## config.mk

```make
export PLATFORM = asap7
export DESIGN_NAME = bcd_code_converter_seq
export DESIGN_NICKNAME = d
export VERILOG_FILES = /design/src/rtl/bcd_code_converter_seq.sv
export SDC_FILE = /design/constraint.sdc
export NUM_CORES = 1
export LEC_CHECK = 0
export BUFFER_PORTS_ARGS = -buffer_cell BUFx4_ASAP7_75t_R
export CORE_MARGIN = 1
export CORE_UTILIZATION = 52
export CORNER = TC
export CTS_CLUSTER_DIAMETER = 10
export DETAILED_ROUTE_END_ITERATION = 12
export PLACE_DENSITY_LB_ADDON = 0.3
export SYNTH_ARGS = -nofsm -noshare
export SYNTH_HDL_FRONTEND = slang
export SYNTH_SLANG_ARGS = --single-unit
```

## constraint.sdc

```tcl
# times in ps, capacitances in fF
create_clock -name clk -period 245 [get_ports clk]
set_input_delay 24.5 -clock clk [delete_from_list [all_inputs] [get_ports clk]]
set_output_delay 24.5 -clock clk [all_outputs]
set_load 2 [all_outputs]
```

## src/rtl/bcd_code_converter_seq.sv

```systemverilog
// Sequential BCD code converter: latches a packed BCD word and emits one converted
// digit per clock (LSD first) in 8421, excess-3, 2421 or Gray, flagging digits > 9.
module bcd_code_converter_seq #(
    parameter int DIGITS = 4
) (
    input  logic                  clk,
    input  logic                  rst,
    input  logic                  start,
    input  logic [1:0]            mode,
    input  logic [4*DIGITS-1:0]   bcd_in,
    output logic                  busy,
    output logic                  done,
    output logic [4*DIGITS-1:0]   code_out,
    output logic [DIGITS-1:0]     err_mask,
    output logic                  err
);
    localparam int W  = 4 * DIGITS;
    localparam int IW = (DIGITS > 1) ? $clog2(DIGITS) : 1;
    localparam logic [IW-1:0] LAST_IDX = IW'(DIGITS - 1);

    typedef enum logic [1:0] {S_IDLE, S_CONV, S_DONE} state_t;

    state_t              state_q, state_d;
    logic [W-1:0]        bcd_q, bcd_d;
    logic [1:0]          mode_q, mode_d;
    logic [IW-1:0]       idx_q, idx_d;
    logic [W-1:0]        code_q, code_d;
    logic [DIGITS-1:0]   mask_q, mask_d;
    logic                err_q, err_d;
    logic                busy_q, busy_d;
    logic                done_q, done_d;

    logic [3:0]          conv_arr [DIGITS];
    logic [DIGITS-1:0]   bad_arr;

    function automatic logic [3:0] conv_digit(input logic [3:0] v, input logic [1:0] m);
        logic [3:0] r;
        r = 4'd0;
        if (v <= 4'd9) begin
            case (m)
                2'b00:   r = v;
                2'b01:   r = v + 4'd3;
                2'b10:   r = (v < 4'd5) ? v : v + 4'd6;
                default: r = v ^ (v >> 1);
            endcase
        end
        return r;
    endfunction

    // Every digit is converted in parallel; the FSM only chooses which one to commit.
    for (genvar gi = 0; gi < DIGITS; gi++) begin : g_digit
        assign conv_arr[gi] = conv_digit(bcd_q[4*gi +: 4], mode_q);
        assign bad_arr[gi]  = (bcd_q[4*gi +: 4] > 4'd9);
    end

    always_comb begin
        state_d = state_q;
        bcd_d   = bcd_q;
        mode_d  = mode_q;
        idx_d   = idx_q;
        code_d  = code_q;
        mask_d  = mask_q;
        busy_d  = busy_q;
        done_d  = 1'b0;
        case (state_q)
            S_IDLE: begin
                if (start) begin
                    bcd_d   = bcd_in;
                    mode_d  = mode;
                    code_d  = '0;
                    mask_d  = '0;
                    idx_d   = '0;
                    busy_d  = 1'b1;
                    state_d = S_CONV;
                end
            end
            S_CONV: begin
                for (int i = 0; i < DIGITS; i++) begin
                    if (idx_q == IW'(i)) begin
                        code_d[4*i +: 4] = conv_arr[i];
                        mask_d[i]        = bad_arr[i];
                    end
                end
                if (idx_q == LAST_IDX) begin
                    idx_d   = '0;
                    busy_d  = 1'b0;
                    done_d  = 1'b1;
                    state_d = S_DONE;
                end else begin
                    idx_d = idx_q + 1'b1;
                end
            end
            S_DONE: begin
                state_d = S_IDLE;
            end
            default: begin
                state_d = S_IDLE;
                busy_d  = 1'b0;
            end
        endcase
        // err tracks the mask it will sit beside after this edge.
        err_d = |mask_d;
    end

    always_ff @(posedge clk or posedge rst) begin
        if (rst) begin
            state_q <= S_IDLE;
            bcd_q   <= '0;
            mode_q  <= 2'b00;
            idx_q   <= '0;
            code_q  <= '0;
            mask_q  <= '0;
            err_q   <= 1'b0;
            busy_q  <= 1'b0;
            done_q  <= 1'b0;
        end else begin
            state_q <= state_d;
            bcd_q   <= bcd_d;
            mode_q  <= mode_d;
            idx_q   <= idx_d;
            code_q  <= code_d;
            mask_q  <= mask_d;
            err_q   <= err_d;
            busy_q  <= busy_d;
            done_q  <= done_d;
        end
    end

    assign busy     = busy_q;
    assign done     = done_q;
    assign code_out = code_q;
    assign err_mask = mask_q;
    assign err      = err_q;

endmodule

```

# [Word-level counts from Yosys, hierarchy flattened]
# Cells that the tools add are included.
[classes] n_mul=0 reduce_logical=13 shift=0 order_cmp=12 n_eq_ne=12 add_sub_neg=9 mux=35 n_bitwise=5 div=0
[op_table] op="$mux 4" count=13
[op_table] op="$pmux 4 s3" count=4
[op_table] op="$pmux 16 s2" count=1
[op_table] op="$add 4x2->4 const B" count=4
[op_table] op="$add 4x3->4 const B" count=4
[op_table] op="$gt 4x4->1 const B" count=4
[op_table] op="$le 4x4->1 const B" count=4
[op_table] op="$lt 4x3->1 const B" count=4
[op_table] op="$mux 16" count=1
[op_table] op="$xor 4x3->4" count=4
[op_table] op="$reduce_and 3->1" count=5
[op_table] op="$ne 2x2->1 const B" count=5
[op_table] op="$eq 2x2->1 const B" count=4
[op_table] op="$mux 1" count=8
[op_table] op="$mux 2" count=4
[op_table] op="$pmux 2 s2" count=2
[op_table] op="$pmux 4 s2" count=1
[op_table] op="$eq 2x1->1 const B" count=3
[op_table] op="$logic_not 2->1" count=3
[op_table] op="$reduce_and 2->1" count=3
[op_table] op="$reduce_or 4->1" count=1
[op_table] op="$pmux 1 s3" count=1
[op_table] op="$add 2x1->2 const B" count=1
[op_table] op="$reduce_bool 2->1" count=1
[op_table] op="$not 1->1" count=1
[word_totals] latchBits=0 n_memories=0 mem_bits_rw=0 out_inout_bits=23 elab_cells=98 mem_bits_ro=0 input_bits=21 regBits=45

# [Depth between registers and ports, before layout]
# Gate-level depths: netlist of run 1.
[logic_depth] ltp_word=6 depth_mapped=7 mapped_depth_nobuf=5

# [Worst setup path after synthesis of run 1]
# Ideal clock, no wire load.
[synth_path] path_kind="flip-flop to flip-flop" startpoint="reg state_q[0]" endpoint="reg bcd_q[0]" t_arrival_ps=218.6 path_stages_with_launch=5 setup_slack_ps=7.5 synth_period_minus_slack_ps=237.5 setup_time_ps=18.9 path_buffers=1 t_required_ps=226.1 cell_sequence="DFFASRHQNx1 -> AND2x2 -> NAND2x1 -> BUFx2 -> OA21x2"
[synth_via] elab_chain_len=2
[synth_rtl] item="from (decl)" line_no="23" rtl="state_t state_q, state_d;"
[synth_rtl] item="from (signal assigned)" line_no="117" rtl="state_q <= state_d;"
[synth_rtl] item="$logic_not 2->1" line_no="65" rtl="case (state_q)"
[synth_rtl] item="$reduce_and 2->1 (no line)"
[synth_rtl] item="to (signal assigned)" line_no="108" rtl="bcd_q <= '0;"
[synth_rtl] item="to (signal assigned)" line_no="118" rtl="bcd_q <= bcd_d;"
[synth_rtl] item="to (decl)" line_no="24" rtl="logic [W-1:0] bcd_q, bcd_d;"
# Every way passes these cells.
# A chain may end at the register's enable or synchronous reset.

# [Final worst setup path of run 1]
[layout_path] startpoint="reg state_q[0]" endpoint="reg err_q (netlist: err)"
[layout_via] elab_chain_len=3 word_cells_on_any_way=4 classes_between="1 x eq/ne; 1 x mux; 2 x reduce/logical"
[layout_rtl] item="$eq 2x1->1 / $logic_not 2->1 (equally long branches)" line_no="65"
[layout_rtl] item="$pmux 4 s2 (*)" line_no="65"
[layout_rtl] item="net mask_d[0]" line_no="28" rtl="logic [DIGITS-1:0] mask_q, mask_d;"
[layout_rtl] item="$reduce_or 4->1 (*)" line_no="102" rtl="err_d = |mask_d;"
[layout_rtl] item="net err_d" line_no="29" rtl="logic err_q, err_d;"
[layout_rtl] item="to (signal assigned)" line_no="123" rtl="err_q <= err_d;"
[layout_rtl] item="to (decl)" line_no="29"
# The timed path passes the listed nets; every way through them passes the cells marked *.

==> flow_summary.toml, run 1 <==
[timing]
fmax_mhz = 4150
setup_viol = 0
fin_crit_ps = 241
worst_pin_slew_ps = 210
worst_clock_skew_ps = 6.02
finalMaxSlewViolations = 0
slew_headroom_pct = 34.4
timing.final.crit_share_pct = 98.4
rsz0062_at_grt = "yes"
hold_viol = 0

[global_route]
track_usage_pct = 7.89
use_m4_pct = 2.14
grt_pass1_wl_um = 1190
grt.m3_usage_pct = 16.2
gr-usage-m2_pct = 17.7
grt_pass1_vias = 2747
top_usage_layer = "M2"
grt_overflow = 0
grt_max_degree = 46

[place]
io_buffers = 43
dp_hpwl_um = 556
postPlaceCellArea_um2 = 49.2
place_congestion = 0.545
dp_cells = 450

[finish]
num-fill-cells = 394
final_area_um2 = 52.4
fin_util_pct = 69.3
drive_above_1_share_pct = 43.5
seqCellArea_um2 = 17.1
antenna_cells = 0
instances_no_fill = 485
area_growth_pct = 30.2
final_cell_mix = "DFFASRHQNx1 (45), TIEHIx1 (45), BUFx4 (43)"
multi_input_comb_area_um2 = 19.7
nets = 441

[synth]
postSynthCellCount = 294
syn_area_um2 = 40.3
async_reset_ff_share_pct = 100
synth-seq-cells = 45
ys_types = 32
synthFlopType = "DFFASRHQNx1"
yosysSeqAreaShare_pct = 42.4
synth.area.top_cells = "DFFASRHQNx1 (42%), AO21x1 (8.3%), OA21x2 (6.1%), NAND2x1 (5.2%), OAI22x1 (4.7%)"
synth.top_cell.area_share_pct = 42.4
syn_avg_cell_area_um2 = 0.137
yosys.area.top_type = "DFFASRHQNx1"
ys.warnings.count = 1

[routing]
drc = 0
wl_m3_um = 381
postRouteAntennaNets = 0
vias_per_cell = 6.21
m4_length_um = 58
first_pass_iters = 4
wire_per_inst_um = 1.52
drt-initial-drc-count = 145
drt-m2-wl_um = 271
drt_wl_total_um = 737
vias = 3013

[worst_hold_path]
holdPathEnd = "bcd_q[4]"
holdPathStages = 3
hp-class = "in -> reg"
hold_path.startpoint = "bcd_in[4]"

[clocking]
max-clock-path-buffers = 2
clock_latency_ps = 57
numCtsBuffers = 5
cts.reportedPaths.clkPinSlew_ps = 43
cts_tree = "built"
cts-htree-levels = 2
cts_num_sinks = 45
root_buffer = "BUFx2"

[worst_setup_path]
ff2ff_path_depth = 5
end_kind = "flip-flop"
r2r_end = "err"
crit_path_start_kind = "flip-flop"
critical_path_arrival_ps = 299
crit_type = "reg -> reg"
required_ps = 303
cp_max_fo = 5
rrSetupSlack_ps = 4
reg2reg_from = "state_q[0]"

[power]
p_leak_nw = 39.7
cellPowerDensity_nw_per_um2 = 30200
vdd_drop_max_mv = 7.65

[die]
dieWidth_um = 10.8
ios = 44
rows = 32
start_util_pct = 53.3
core_area_um2 = 75.6
fp.dieArea_um2 = 117
die_h_um = 10.8

[flow_run]
cap_violations = 0

[status]
status = "finished, final reports clean"
-- where the power goes --
part	total, mW	leakage (nW)	internal, mW	switching [mW]
Sequential	0.429	7.59	0.332	0.0970
Clock	0.129	1.06	0.0570	0.0723
Combinational	1.02	31.0	0.569	0.454
-- what timing repair did --
action | CTS | global route
pin swaps | 3 | 3
endpoints found under the setup margin | 8 | 24
hold endpoints to repair | 16 | 1
gates resized for setup | 1 | 3
hold buffers | 16 | 1
setup buffers | 3 | 7
-- layout make-up --
class	instances	area share [%]
clock inverter	1	0.167
inverter	37	3.17
timing repair buffer	99	17.8
clock buffer	7	1.47
multi-input combinational	187	37.5
tie	45	3.76
tap	64	3.56
sequential	45	32.6
-- worst max path at each step --
stage          startpoint          end  cells after the start
4_1_cts         mode_q[1]  code_out[9]                      5
3_3_place_gp    mode_q[1]  code_out[9]                      5
6_report       state_q[0]          err                      5
2_1_floorplan  state_q[0]     bcd_q[0]                      4
3_5_place_dp    mode_q[1]  code_out[9]                      5
5_1_grt          bcd_q[9]  code_out[9]                      5
-- layer usage --
| metal | vias up | share of wire (%) |
|---|---|---|
| M5 | 2 | 3.4 |
| M2 | 1650 | 37 |
| M1 | 1187 | - |
| M3 | 147 | 52 |
| M4 | 27 | 7.9 |
| M6 | 0 | 0 |
| M7 | - | 0 |
-- worst max-delay path, cell delays in order (launching register included) --
cell,delay [ps]
DFFASRHQNx1,89
INVx2,25
AND4x2,46
OR2x6,30
OAI22x1,13
OR4x1,40
-- cell usage after synthesis (all sizes together) (2+ instances only) --
master and count:
AOI21 2, OAI22 13, INV 37, OA21 24, DFFASRHQN 45, OR3 6
OAI21 5, NOR2 10, OA211 6, AO22 3, AO32 2, XNOR2 10
OR4 4, NAND2 26, AND2 11, BUF 24, AND3 9, OR2 12
AO21 38, AO221 3
-- metrics by stage --
step | worst slack [ps] | total power [mW] | hold slack, ps | setup TNS, ps
floorplan | 7.49 | 1.22 | 32.4 | 0
global placement | -2.75 | 1.40 | 56.5 | -2.75
detailed placement | -5.36 | 1.41 | 57.1 | -5.36
CTS | -2.04 | 1.55 | 0.496 | -2.04
global route | -2.03 | 1.64 | 1.67 | -5.09
finish | 3.85 | 1.58 | 4.89 | 0
-- cell families (layout without fill, tap and decap cells) --
logic type      Yosys count  after routing  share of synthesized area (%)
compound gates           98             98                           26.3
simple gates             79             79                           18.2
buf+inv                  61            144                           9.05
flops                    45             45                           42.4
xor+xnor                 10             10                           3.98
other cells               1             45                          0.109
-- registers in the layout, summed over array words and instances (netlist names) --
| name | flops |
|---|---|
| idx_q | 2 |
| busy | 1 |
| state_q | 2 |
| code_out | 16 |
| bcd_q | 16 |
| err_mask | 4 |
| err | 1 |
| done | 1 |
| mode_q | 2 |
(Power assumes the default switching activity.)
==> run 2: changes to the inputs <==
--- a/config.mk
+++ b/config.mk
@@ -6,6 +6,7 @@
 export NUM_CORES = 1
 export LEC_CHECK = 0
 export BUFFER_PORTS_ARGS = -buffer_cell BUFx4_ASAP7_75t_R
+export CAP_MARGIN = 10
 export CORE_MARGIN = 1
 export CORE_UTILIZATION = 52
 export CORNER = TC
==> constraint.sdc (replaced) <==
# times in ps, capacitances in fF
create_clock -name clk -period 200 [get_ports clk]
set_input_delay 20 -clock clk [delete_from_list [all_inputs] [get_ports clk]]
set_output_delay 20 -clock clk [all_outputs]
set_load 2 [all_outputs]
==> run 2 against run 1 <==
Effect of this change:
- the flow now finishes with violations (setup timing)
- sequential power increased by 21%
- clock skew decreased by 0.41 ps
- sequential cell count unchanged
- core utilization increased by 10 points
- critical path depth increased by 2
- worst setup slack got worse by 42 ps
- first-iteration DRC count decreased by 50%
- die area unchanged
- critical endpoint is now code_out[2]
- largest cell class unchanged
- largest power group unchanged
==> flow_summary.toml, run 2 (synthesis results as in run 1) <==
[timing]
rsz0062_at_grt = "yes"
worst_slack_ps = -38.0
slew_headroom_pct = 72.4
fmax_mhz = 4200
fin_crit_ps = 238
worst_clock_skew_ps = 5.61
setup_viol = 39
worst_pin_slew_ps = 88.2
finalMaxSlewViolations = 0
hold_viol = 0
holdWs_ps = 2.81
timing.final.crit_share_pct = 119

[routing]
drt_wl_total_um = 927
wire_per_inst_um = 1.70
drc = 0
postRouteAntennaNets = 0
vias_per_cell = 6.14
vias = 3349
drt-initial-drc-count = 72
first_pass_iters = 4

[global_route]
grt_pass1_wl_um = 1500
grt_pass1_vias = 3189
track_usage_pct = 10.1
grt_max_degree = 46
grt_overflow = 0

[worst_setup_path]
crit_path_start_kind = "flip-flop"
critical_path_arrival_ps = 297
crit_type = "reg -> reg"
ff2ff_path_depth = 7
max_stage_delay_ps = 70
crit_buf_inv = 2
cp_max_fo = 6
path_depth = 7
required_ps = 259
crit_slowest_cell = "DFFASRHQNx1"
critPathTopFamily = "compound AO/OA/AOI/OAI gates"
rrSetupSlack_ps = -38
worstSetupEndpoint = "code_out[2]"
cpMostUsedCell = "BUFx6f"
reg2reg_from = "mode_q[0]"
crit_chain = "BUFx6f, BUFx6f, AO21x1, AO22x2, OR3x1, AND3x1, AO32x1"
r2r_end = "code_out[2]"
cp-startpoint = "mode_q[0]"
end_kind = "flip-flop"

[power]
p_leak_nw = 50.8
cellPowerDensity_nw_per_um2 = 37500
vdd_drop_max_mv = 10.8

[worst_hold_path]
hp-class = "in -> reg"
holdPathStages = 3

[place]
dp_hpwl_um = 620
io_buffers = 43
place_congestion = 0.532
postPlaceCellArea_um2 = 52.5

[clocking]
clock_latency_ps = 57
cts.reportedPaths.clkPinSlew_ps = 43
numCtsBuffers = 5
root_buffer = "BUFx2"
max-clock-path-buffers = 2
cts-htree-levels = 2
cts_tree = "built"
cts_num_sinks = 45

[status]
status = "complete, but fails checks"
violations = "setup timing"

[finish]
final_area_um2 = 60.0
area_growth_pct = 49.1
antenna_cells = 0
nets = 501
final_common_cell = "BUFx3"
num-fill-cells = 357
final_cell_mix = "BUFx3 (55), DFFASRHQNx1 (45), TIEHIx1 (45)"
drive_above_1_share_pct = 53.6

[die]
dieWidth_um = 10.8
fp.dieArea_um2 = 117
core_area_um2 = 75.6
start_util_pct = 53.3
rows = 32
ios = 44
die_h_um = 10.8

[flow_run]
cap_violations = 0
## run 2: worst min path at each step
stage | slack, ps | to | start
final | 3 | bcd_q[9] | bcd_in[9]
after global routing | 0.3 | bcd_q[9] | bcd_in[9]
after CTS | 0.03 | bcd_q[1] | bcd_in[1]
after detailed placement | 54 | bcd_q[5] | bcd_in[5]
after global placement | 52 | bcd_q[5] | bcd_in[5]
after floorplan | 28 | bcd_q[5] | bcd_in[5]
## run 2: what timing repair did
item / in CTS / in global routing
cloned: 3 / 1
pin swaps: 21 / 11
setup endpoints to repair: 40 / 40
setup buffers: 13 / 4
endpoints found under the hold margin: 64 / 7
gates resized for setup: 25 / 23
hold buffers: 28 / 7
## run 2: power by group
part           total, mW  switching, mW  internal [mW]
clock              0.140         0.0891         0.0507
sequential         0.517          0.111          0.406
combinational       1.59          0.675          0.917
total               2.25          0.875           1.37
## run 2: final cells by class
type	instances	area (um^2)	share of cell area [%]
Clock buffer	6	0.569	0.947
Clock inverter	2	0.146	0.243
Inverter	37	1.81	3.01
Multi-Input combinational cell	187	20.8	34.7
Sequential cell	45	17.1	28.4
Tap cell	64	1.87	3.11
Tie cell	45	1.97	3.28
Timing Repair Buffer	159	15.8	26.3
## run 2: worst register-to-register path, stage delays in order (launching register included)
cell and delay [ps]:
DFFASRHQNx1 70, BUFx6f 27, BUFx6f 21, AO21x1 22
AO22x2 27, OR3x1 28, AND3x1 16, AO32x1 29
## run 2: metal layers
layer | routed length, um | track usage [%] | up-vias | share of wire (%)
M2 | 309 | 20.8 | 1829 | 33
M4 | 87 | 2.71 | 29 | 9.4
M1 | - | - | 1307 | -
M5 | 24 | 2.59 | 0 | 2.6
M7 | 0 | 0 | - | 0
M6 | 0 | 0 | 0 | 0
M3 | 506 | 22.9 | 184 | 55
## run 2: through the flow
stage	std cells	total power, mW	TNS (ps)	setup WS [ps]	util (%)
after floorplan	338	1.54	-364	-26.0	-
after global placement	481	1.87	-701	-40.7	69.4
after detailed placement	481	1.89	-770	-44.6	69.4
after CTS	533	2.16	-654	-36.1	76.6
after global routing	545	2.32	-1125	-43.6	79.4
final	545	2.25	-854	-38.0	79.4
==> run 3: changes to the inputs <==
--- a/config.mk
+++ b/config.mk
@@ -7,12 +7,15 @@
 export LEC_CHECK = 0
 export BUFFER_PORTS_ARGS = -buffer_cell BUFx4_ASAP7_75t_R
 export CAP_MARGIN = 10
+export CELL_PAD_IN_SITES_DETAIL_PLACEMENT = 0
+export CELL_PAD_IN_SITES_GLOBAL_PLACEMENT = 2
 export CORE_MARGIN = 1
-export CORE_UTILIZATION = 52
+export CORE_UTILIZATION = 35
 export CORNER = TC
 export CTS_CLUSTER_DIAMETER = 10
 export DETAILED_ROUTE_END_ITERATION = 12
 export PLACE_DENSITY_LB_ADDON = 0.3
+export REMOVE_ABC_BUFFERS = 1
 export SYNTH_ARGS = -nofsm -noshare
 export SYNTH_HDL_FRONTEND = slang
 export SYNTH_SLANG_ARGS = --single-unit
==> run 3 against run 2 <==
Effect of this change:
- the run still ends with setup timing unresolved
- critical path depth down 2
- core utilization down 27 points
- worst setup slack better by 1.3 ps
- via count down 7.4%
- total power down 1.3%
- global-route usage down 3.3 points
- sequential share of layout area up 0.56 points
- clock power up 11%
- final cell count down 0.37%
- count of clock-buffer cells in the layout up 1
- sequential power about the same
- largest cell class unchanged
- design area down 1.9%
- largest power group unchanged
==> flow_summary.toml, run 3 (synthesis results as in run 1) <==
[status]
status = "complete, but fails checks"
violations = "setup timing"

[global_route]
grt_pass1_wl_um = 1430
grt_pass1_vias = 3101
track_usage_pct = 6.79
grt_overflow = 0
grt_max_degree = 46

[finish]
final_common_cell = "BUFx3"
area_growth_pct = 46.3
nets = 485
antenna_cells = 0
final_area_um2 = 58.9
instances_no_fill = 543
drive_above_1_share_pct = 50.8
fin_util_pct = 52.3
num-fill-cells = 626
final_cell_mix = "BUFx3 (55), BUFx4 (48), DFFASRHQNx1 (45), TIEHIx1 (45), AO21x1 (38)"

[clocking]
cts_tree = "built"
cts_num_sinks = 45
root_buffer = "BUFx4"
cts.reportedPaths.clkPinSlew_ps = 27
clock_latency_ps = 58
numCtsBuffers = 5
max-clock-path-buffers = 2
cts-htree-levels = 2

[routing]
drt_wl_total_um = 862
vias_per_cell = 5.71
first_pass_iters = 3
postRouteAntennaNets = 0
vias = 3100
drc = 0
wire_per_inst_um = 1.59
drt-initial-drc-count = 47

[timing]
worst_clock_skew_ps = 4.09
setup_viol = 36
worst_pin_slew_ps = 87.3
fmax_mhz = 4220
finalMaxSlewViolations = 0
worst_slack_ps = -36.7
timing.final.crit_share_pct = 118
slew_headroom_pct = 72.7
rsz0062_at_grt = "yes"
hold_viol = 0
holdWs_ps = 3.65
fin_crit_ps = 237

[place]
dp_hpwl_um = 651
place_ws_ps = -39.7
io_buffers = 43
postPlaceCellArea_um2 = 53.8
dp_cells = 507
place_congestion = 0.535

[worst_setup_path]
crit_chain = "BUFx6f, OR4x1, OA211x2, AO221x1, OAI21x1"
crit_type = "reg -> reg"
cp_max_fo = 6
crit_path_start_kind = "flip-flop"
critical_path_arrival_ps = 277
max_stage_delay_ps = 75
end_kind = "flip-flop"
crit_slowest_cell = "DFFASRHQNx1"
required_ps = 240

[die]
core_area_um2 = 113
dieWidth_um = 12.7
die_h_um = 12.7
fp.dieArea_um2 = 162
rows = 39
start_util_pct = 35.8
ios = 44

[power]
p_sw_share_pct = 37.5
clockPowerShare_pct = 7.0
seqPwrFrac_pct = 23.1
cellPowerDensity_nw_per_um2 = 37700
power_frac_comb_pct = 69.8
p_sw_mw = 0.833
vdd_drop_max_mv = 13.1
p_leak_nw = 48.7
internal_power_mw = 1.39

[flow_run]
cap_violations = 0

[worst_hold_path]
hp-class = "in -> reg"
==> run 3: area by class of cell <==
| cell class | count | area, um^2 | area share [%] |
|---|---|---|---|
| clock buffers | 7 | 0.758 | 1.29 |
| clock inverters | 1 | 0.0729 | 0.124 |
| inverters | 37 | 1.69 | 2.87 |
| multi-input cells | 187 | 20.6 | 35.0 |
| flip-flops and latches | 45 | 17.1 | 29.0 |
| well taps | 78 | 2.27 | 3.86 |
| tie cells | 45 | 1.97 | 3.34 |
| repair buffers | 143 | 14.5 | 24.6 |
==> run 3: repair_timing <==
action | CTS | global route
endpoints found under the hold margin | 61 | 1
hold buffers | 17 | 1
pin swaps | 17 | 9
setup endpoints to repair | 41 | 40
resized for setup | 36 | 5
gates cloned | 2 | 0
setup buffers | 8 | 1
==> run 3: worst max-delay path: cells and delay by family (launching register included) <==
family                 cells  cell delay [ps]
DFF                        1               75
buffers and inverters      1               28
AOI/OAI and AO/OA          3               79
and+or+nand+nor            1               36
==> run 3: power by group through the flow <==
stage | Combinational (mW) | Sequential [mW] | Clock, mW
6_report | 1.55 | 0.514 | 0.156
2_1_floorplan | 0.820 | 0.594 | 0
5_1_grt | 1.62 | 0.524 | 0.168
4_1_cts | 1.54 | 0.515 | 0.161
3_3_place_gp | 1.40 | 0.527 | 0
3_5_place_dp | 1.41 | 0.528 | 0
==> run 3: final timing paths <==
| check | cells after the start | slack [ps] | endpoint | startpoint |
|---|---|---|---|---|
| max | 5 | -37 | code_out[9] | mode_q[1] |
| min | 3 | 4 | bcd_q[5] | bcd_in[5] |
| max reg2reg | 5 | -37 | code_out[9] | mode_q[1] |
| min reg2reg | 1 | 55 | code_out[9] | code_out[9] |
| max in group asynchronous | 4 | 159 | err_mask[3] | rst |
| min in group asynchronous | 4 | 7 | code_out[7] | rst |
==> run 3: per-stage QoR <==
step / power (mW) / TNS, ps
final: 2.22 / -654
after global routing: 2.31 / -878
after CTS: 2.22 / -642
after detailed placement: 1.94 / -986
after global placement: 1.93 / -886
after floorplan: 1.41 / -2321
==> run 3: layer usage <==
metal	track usage (%)	wire (um)
M3	14.4	445
M2	15.0	344
M4	1.81	48
M6	0	0
M7	0	0
M5	1.77	23
